`src/rtl/mem_bus_pkg.sv`:
```
// Shared types and constants for the two-master memory arbiter.
package mem_bus_pkg;

    typedef struct packed {
        logic [31:0] addr;
        logic [31:0] wdata;
        logic [3:0]  wstrb;
    } mem_req_t;

    typedef enum logic [0:0] {StIdle, StBusy} arb_state_t;

    localparam logic [31:0] ERR_DATA_DEFAULT = 32'hDEAD_BEEF;

    function automatic logic [1:0] onehot2(input logic idx);
        return idx ? 2'b10 : 2'b01;
    endfunction

endpackage

```
`src/rtl/mem_arbiter2_rr_pick2.sv`:
```
// Two-way round-robin chooser: on contention the requester other than `last` wins.
module rr_pick2 (
    input  logic [1:0] req,
    input  logic       last,
    output logic       pick,
    output logic       pick_valid
);

    always_comb begin
        pick_valid = |req;
        pick       = (req == 2'b11) ? ~last : req[1];
    end

endmodule

```
`src/rtl/mem_arbiter2.sv`:
```
// Round-robin arbiter sharing one memory port between two masters, with a
// watchdog that completes transactions the memory never acknowledges.
module mem_arbiter2
    import mem_bus_pkg::*;
#(
    parameter int unsigned TIMEOUT  = 255,
    parameter logic [31:0] ERR_DATA = ERR_DATA_DEFAULT
) (
    input  logic        clk,
    input  logic        reset,
    input  logic        m0_valid,
    input  logic [31:0] m0_addr,
    input  logic [31:0] m0_wdata,
    input  logic [3:0]  m0_wstrb,
    output logic        m0_ready,
    output logic [31:0] m0_rdata,
    input  logic        m1_valid,
    input  logic [31:0] m1_addr,
    input  logic [31:0] m1_wdata,
    input  logic [3:0]  m1_wstrb,
    output logic        m1_ready,
    output logic [31:0] m1_rdata,
    output logic        mem_valid,
    output logic [31:0] mem_addr,
    output logic [31:0] mem_wdata,
    output logic [3:0]  mem_wstrb,
    input  logic        mem_ready,
    input  logic [31:0] mem_rdata,
    output logic [1:0]  grant,
    output logic        timeout_err
);

    localparam int unsigned WdogW = (TIMEOUT > 1) ? $clog2(TIMEOUT + 1) : 1;
    localparam logic [WdogW-1:0] WdogMax = TIMEOUT[WdogW-1:0];

    arb_state_t       state_q, state_d;
    logic             owner_q, owner_d;
    logic             last_q, last_d;
    logic [WdogW-1:0] wdog_q, wdog_d;
    logic             err_q, err_d;

    mem_req_t m0_req, m1_req, owner_req;
    logic     owner_valid, busy, wdog_hit, timeout_now, owner_rdy;
    logic     pick, pick_valid;

    assign m0_req = '{addr: m0_addr, wdata: m0_wdata, wstrb: m0_wstrb};
    assign m1_req = '{addr: m1_addr, wdata: m1_wdata, wstrb: m1_wstrb};

    rr_pick2 u_pick (
        .req        ({m1_valid, m0_valid}),
        .last       (last_q),
        .pick       (pick),
        .pick_valid (pick_valid)
    );

    always_comb begin
        owner_req   = owner_q ? m1_req : m0_req;
        owner_valid = owner_q ? m1_valid : m0_valid;
        busy        = (state_q == StBusy);
        wdog_hit    = (TIMEOUT != 0) && (wdog_q == WdogMax);
        // A coincident mem_ready is a normal completion, never a timeout.
        timeout_now = busy && owner_valid && !mem_ready && wdog_hit;
        // Readies are suppressed while reset is held so an aborted transfer never completes.
        owner_rdy   = !reset && (mem_ready || timeout_now);
    end

    always_comb begin
        mem_valid = 1'b0;
        mem_addr  = '0;
        mem_wdata = '0;
        mem_wstrb = '0;
        grant     = 2'b00;
        m0_ready  = 1'b0;
        m1_ready  = 1'b0;
        m0_rdata  = mem_rdata;
        m1_rdata  = mem_rdata;
        if (busy) begin
            grant     = onehot2(owner_q);
            mem_valid = owner_valid && !timeout_now;
            mem_addr  = owner_req.addr;
            mem_wdata = owner_req.wdata;
            mem_wstrb = owner_req.wstrb;
            if (owner_q) begin
                m1_ready = owner_rdy;
                if (timeout_now) m1_rdata = ERR_DATA;
            end else begin
                m0_ready = owner_rdy;
                if (timeout_now) m0_rdata = ERR_DATA;
            end
        end
    end

    always_comb begin
        state_d = state_q;
        owner_d = owner_q;
        last_d  = last_q;
        wdog_d  = wdog_q;
        err_d   = err_q;
        unique case (state_q)
            StIdle: begin
                if (pick_valid) begin
                    state_d = StBusy;
                    owner_d = pick;
                    wdog_d  = '0;
                end
            end
            StBusy: begin
                if (mem_ready) begin
                    state_d = StIdle;
                    last_d  = owner_q;
                end else if (!owner_valid) begin
                    state_d = StIdle;
                end else if (wdog_hit) begin
                    state_d = StIdle;
                    last_d  = owner_q;
                    err_d   = 1'b1;
                end else begin
                    wdog_d = wdog_q + WdogW'(1);
                end
            end
            default: state_d = StIdle;
        endcase
    end

    always_ff @(posedge clk) begin
        if (reset) begin
            state_q <= StIdle;
            owner_q <= 1'b0;
            last_q  <= 1'b1;
            wdog_q  <= '0;
            err_q   <= 1'b0;
        end else begin
            state_q <= state_d;
            owner_q <= owner_d;
            last_q  <= last_d;
            wdog_q  <= wdog_d;
            err_q   <= err_d;
        end
    end

    assign timeout_err = err_q;

endmodule
```
`config.mk`:
```
export PLATFORM = asap7
export DESIGN_NAME = mem_arbiter2
export DESIGN_NICKNAME = d
export VERILOG_FILES = /design/src/rtl/mem_bus_pkg.sv /design/src/rtl/mem_arbiter2_rr_pick2.sv /design/src/rtl/mem_arbiter2.sv
export SDC_FILE = /design/constraint.sdc
export NUM_CORES = 1
export LEC_CHECK = 0
export BUFFER_PORTS_ARGS = -buffer_cell BUFx2_ASAP7_75t_R
export CORE_ASPECT_RATIO = 0.8
export CORE_MARGIN = 1
export CORE_UTILIZATION = 34
export CORNER = TC
export CTS_CLUSTER_DIAMETER = 10
export DETAILED_ROUTE_END_ITERATION = 12
export PLACE_DENSITY_LB_ADDON = 0.08
export SETUP_SLACK_MARGIN = 15.0
export SLEW_MARGIN = 0
export SYNTH_ARGS = -nofsm -noshare
export SYNTH_HDL_FRONTEND = slang
export SYNTH_HIERARCHICAL = 1
export SYNTH_MINIMUM_KEEP_SIZE = 0
export SYNTH_SLANG_ARGS = --single-unit
export TNS_END_PERCENT = 10
```
`constraint.sdc`:
```
# times in ps, capacitances in fF
create_clock -name clk -period 300 [get_ports clk]
set_input_delay 30 -clock clk [delete_from_list [all_inputs] [get_ports clk]]
set_output_delay 30 -clock clk [all_outputs]
set_load 2 [all_outputs]
```
==> flow_summary.json, run 1 <==
{
  "outcome": "finished, violations left",
  "violations": "setup timing",
  "hold_viol": 0,
  "ant_nets": 0,
  "initial_utilization": 0.347,
  "drc": 0,
  "insertion_delay_ps": 49,
  "port_buffers": 310,
  "synth_cells": 395,
  "synthTopCellsByArea": "AND2x2 (36%), AO21x1 (19%), OR2x2 (12%)",
  "yosys.area.top_type": "AND2x2",
  "row_count": 34,
  "gr-total-overflow": 0,
  "drt_pass1_iterations": 3,
  "worstMarginPinSlew_ps": 127,
  "synthToLayoutAreaGrowth_pct": 71.3,
  "max_freq_mhz": 2770,
  "cts_tree": "built",
  "critPathLaunchType": "register",
  "hold_class": "primary input to register",
  "holdPathEnd": "timeout_err",
  "critPathMaxFanout": 8,
  "rsz0062_at_grt": "true",
  "synth_seq_cells": 12,
  "powerDensity_mw_per_mm2": 5160,
  "drt_iter0_markers": 71,
  "wl_um": 1470,
  "grt_max_degree": 71,
  "synth-seq-area-share": 0.0947,
  "worst_slack_ps": -60.7,
  "m4_length_um": 231,
  "gp_congestion": 0.608,
  "htree_num_levels": 1,
  "yosysUniqueCellTypes": 28,
  "grt_first_pass_wirelength_um": 2170,
  "hold_ws_ps": 6.21,
  "syn_area_per_cell_um2": 0.0935,
  "drive_above_1_share": 0.792,
  "cts.sinks": 12,
  "fp.dieW_um": 13.7,
  "critPathKind": "register to primary output",
  "multi_input_area_um2": 30.8,
  "wl_m2_um": 460,
  "synth_nets": 568,
  "reg2reg_slack_ps": 35,
  "synth_area_um2": 36.9,
  "yosysWarnings": 33,
  "setup_viol": 135,
  "first_global_vias": 4386,
  "placed_cell_area_um2": 60.7,
  "die-area_um2": 155,
  "cts_buffer_depth": 2,
  "drv_cap": 0,
  "wl_m3_um": 586,
  "antenna_cells": 0,
  "hold_path.startpoint": "reset",
  "worstReg2RegEnd": "wdog_q[3]",
  "regToRegStartpoint": "wdog_q[6]",
  "cts_made_buffers": 3,
  "num_io_pins": 311,
  "layout.nets": 877,
  "leakage_uw": 0.0633,
  "fill_cells": 624,
  "reg2reg_depth": 6,
  "track_usage": 0.110,
  "route.vias.total": 4590,
  "cts_root_buf": "BUFx4",
  "register_area_um2": 3.51,
  "cp_data_required_time_ps": 270,
  "max_slew_margin": 0.603,
  "maxSlewViolCount": 0,
  "clk_pin_slew_ps": 18,
  "dp_slack_ps": -22.2,
  "period_share": 1.20,
  "die_h_um": 11.3,
  "fin_tns_setup_ps": -4448,
  "fin_area_um2": 63.3,
  "cp.arrival_ps": 331,
  "holdPathStages": 2,
  "clock_skew_ps": 2.12,
  "vias_per_cell": 5.95,
  "cts_hold_buf": 0,
  "wl_per_cell_um": 1.90,
  "p_total_uw": 326,
  "min_period_ps": 361,
  "hpwl_um": 1240,
  "core_um2": 107,
  "endpoint_kind": "primary output",
  "peakVddDrop_mv": 1.64,
  "yosysTopAreaCellShare": 0.365
}
metal layers:
layer | GRT usage | vias to the layer above | part of all wire
M4 | 0.0651 | 185 | 0.16
M2 | 0.211 | 2092 | 0.31
M1 | - | 1892 | -
M3 | 0.196 | 421 | 0.40
M7 | 0 | - | 0
M6 | 0 | 0 | 0
M5 | 0.0714 | 0 | 0.13
cells by family after synthesis:
family	Yosys count	share of synthesized area
buffers and inverters	47	0.0853
AND/OR/NAND/NOR	241	0.582
AO/OA/AOI/OAI	95	0.238
flip-flops	12	0.0947
cell type report:
cell class,instances,share of cell area
Tap cell,68,0.0313
Timing Repair Buffer,330,0.407
Clock buffer,4,0.00668
Multi-Input combinational cell,339,0.487
Inverter,18,0.0131
Sequential cell,12,0.0555
worst max path at each step:
stage | from | end | cells past startpoint
6_report | wdog_q[6] | m1_rdata[29] | 6
5_1_grt | wdog_q[6] | m1_rdata[29] | 6
4_1_cts | wdog_q[3] | m1_rdata[17] | 6
3_5_place_dp | wdog_q[6] | m1_rdata[17] | 6
3_3_place_gp | wdog_q[6] | m1_rdata[17] | 6
2_1_floorplan | wdog_q[1] | m1_rdata[14] | 5
power breakdown:
part           total [µW]  internal [µW]  switching [µW]  leakage [µW]
clock                41.3           24.1            17.2      0.000495
combinational         235            138            96.4        0.0601
sequential           50.2           49.0            1.20       0.00269
cell usage after synthesis:
master / number
OR4x2: 1
DFFHQNx1: 12
AND2x2: 154
OR3x1: 3
OR3x2: 2
OA21x2: 1
BUFx3: 1
AND5x1: 1
INVx1: 17
OA211x2: 3
OR2x4: 1
NAND3x1: 1
NOR3x1: 1
NOR2x2: 1
AOI21x1: 4
OAI21x1: 3
OR4x1: 4
INVx2: 1
NAND2x1: 4
AO32x1: 4
AO21x1: 79
AND4x1: 2
OA22x2: 1
AND3x1: 5
OR2x2: 50
BUFx6f: 3
BUFx2: 25
NOR2x1: 11
critical path, cell delays in order (launching register included):
cell	delay (ps)
DFFHQNx1	54
OR4x1	44
OR3x1	35
OR4x2	53
OR3x2	48
AND2x2	28
BUFx6f	17
metrics by stage:
stage               cells  utilization
floorplan             395            -
global placement      760        0.570
detailed placement    760        0.570
CTS                   770        0.588
global route          771        0.594
finish                771        0.594
state kept, by name (all words and copies together), names as in the netlist:
register,flops
wdog_q,8
timeout_err,1
owner_q,1
last_q,1
busy,1
timing repair:
item                       CTS  global route
setup buffers                3             1
pin swaps                   24            25
setup endpoints to repair  135           136
resized for setup           35            14
gates cloned                 3             0
placed cells by master (no fill, tap or decap), drive strengths merged:
cell / synthesis / routed
AND2: 154 / 154
AND3: 5 / 5
AND4: 2 / 2
AND5: 1 / 1
AO21: 79 / 79
AO32: 4 / 4
AOI21: 4 / 4
BUF: 29 / 334
DFFHQN: 12 / 12
INV: 18 / 18
NAND2: 4 / 4
NAND3: 1 / 1
NOR2: 12 / 15
NOR3: 1 / 1
OA21: 1 / 1
OA211: 3 / 3
OA22: 1 / 1
OAI21: 3 / 3
OR2: 51 / 51
OR3: 5 / 5
OR4: 5 / 5
Note: power is estimated with default switching activity, not from simulation.
==> run 2: changes to the inputs <==
Settings changed: CTS_CLUSTER_DIAMETER 10 to 15, PLACE_DENSITY set to 0.77, PLACE_DENSITY_LB_ADDON 0.08 to unset, SETUP_SLACK_MARGIN 15.0 to 40.0.
==> flow_summary.json, run 2 (synthesized netlist as in run 1, its figures left out) <==
{
  "placed_cell_area_um2": 61.0,
  "min_period_ps": 358,
  "violations": "setup timing",
  "track_usage": 0.112,
  "cts_buffer_depth": 2,
  "grt_first_pass_wirelength_um": 2240,
  "core_um2": 107,
  "hold_class": "primary input to register",
  "cts_tree": "built",
  "outcome": "finished, violations left",
  "max_freq_mhz": 2790,
  "wl_per_cell_um": 2.05,
  "clock_skew_ps": 3.12,
  "wl_um": 1580,
  "vias_per_cell": 6.33,
  "setup_viol": 110,
  "max_slew_margin": 0.711,
  "top_register": "wdog_q",
  "p_int_uw": 224,
  "leakage_uw": 0.0708,
  "hold_ws_ps": 6.98,
  "maxSlewViolCount": 0,
  "fp.dieW_um": 13.7,
  "first_global_vias": 4641,
  "layout.nets": 878,
  "drt_pass1_iterations": 4,
  "sw_frac_of_total": 0.348,
  "utilization": 0.625,
  "ant_nets": 0,
  "clk_pin_slew_ps": 18,
  "drt_iter0_markers": 91,
  "drc": 0,
  "final_cell_mix": "BUFx2 (250), AND2x2 (151), AO21x1 (78)",
  "cts_root_buf": "BUFx4",
  "p_sw_uw": 120,
  "pwr-share-seq": 0.150,
  "final_common_cell": "BUFx2",
  "rsz0062_at_grt": "true",
  "worst_slack_ps": -58.1,
  "initial_utilization": 0.347,
  "die-area_um2": 155,
  "num_io_pins": 311,
  "critPathLaunchType": "register",
  "synthToLayoutAreaGrowth_pct": 80.3,
  "worstMarginPinSlew_ps": 92.5,
  "p_total_uw": 344,
  "cts.sinks": 12,
  "insertion_delay_ps": 49,
  "grt_max_degree": 71,
  "largest_register_ffs": 8,
  "p_clk_frac": 0.108,
  "drive_above_1_share": 0.797,
  "port_buffers": 310,
  "critPathKind": "register to primary output",
  "cp_data_required_time_ps": 270,
  "cts_hold_buf": 0,
  "gr-total-overflow": 0,
  "period_share": 1.19,
  "htree_num_levels": 1,
  "hold_viol": 0,
  "peakVddDrop_mv": 1.49,
  "route.vias.total": 4885,
  "endpoint_kind": "primary output",
  "die_h_um": 11.3,
  "cts_made_buffers": 3,
  "critPathMaxFanout": 8,
  "drv_cap": 0,
  "gp_congestion": 0.615,
  "row_count": 34,
  "hpwl_um": 1270,
  "cp.arrival_ps": 328,
  "power_frac_comb": 0.741,
  "antenna_cells": 0,
  "powerDensity_mw_per_mm2": 5160,
  "fin_area_um2": 66.6
}
-- run 2: cell types whose count changed in the layout (fill, tap and decap cells not counted), sizes merged --
| cell | change |
|---|---|
| BUF | +1 |
-- run 2: worst max-delay path, stage by stage (launching register included) --
cell and delay, ps:
DFFHQNx1 55, OR4x1 44, OR3x1 35, OR4x2 51, OR3x2 47, AND2x2 27, BUFx3 19
-- run 2: path summary, 6_finish.rpt --
| path | to | depth (start not counted) | slack (ps) | start |
|---|---|---|---|---|
| worst max-delay path | m1_rdata[29] | 6 | -58 | wdog_q[6] |
| worst min-delay path | timeout_err | 2 | 7 | reset |
| worst max register to register | wdog_q[2] | 5 | 33 | owner_q |
| worst min register to register | timeout_err | 1 | 54 | timeout_err |
-- run 2: power groups by stage --
stage	Clock (µW)	Sequential [µW]	Combinational (µW)
6_report	37.3	51.7	255
5_1_grt	38.6	51.7	264
4_1_cts	36.9	51.5	246
3_5_place_dp	0	52.5	229
3_3_place_gp	0	52.5	227
2_1_floorplan	0	51.4	146
-- run 2: routing by layer --
layer,track usage,share of wire,vias to the layer above,routed length (µm)
M7,0,0,-,0
M6,0,0,0,0
M5,0.0608,0.12,0,183
M4,0.0469,0.14,224,226
M3,0.208,0.42,506,669
M2,0.237,0.32,2261,501
M1,-,-,1894,-
-- run 2: final cells by class --
class	count	area (µm²)
clock buffers	4	0.379
fillers	540	40.0
inverters	18	0.846
multi-input cells	339	31.2
flip-flops and latches	12	3.53
well taps	68	1.98
repair buffers	331	28.6
-- run 2: repair_timing --
| item | 4_1_cts | 5_1_grt |
|---|---|---|
| pin swaps | 47 | 54 |
| setup buffers | 2 | 1 |
| cloned | 3 | 0 |
| resized for setup | 88 | 43 |
| setup endpoints to repair | 141 | 145 |
-- run 2: metrics by stage --
stage               TNS [ps]  setup slack, ps  std cells
global route           -3822            -66.7        772
CTS                    -2960            -59.1        771
detailed placement      -234            -8.18        762
finish                 -3423            -58.1        772
global placement       -74.5            -2.76        762
floorplan               -417            -16.2        395
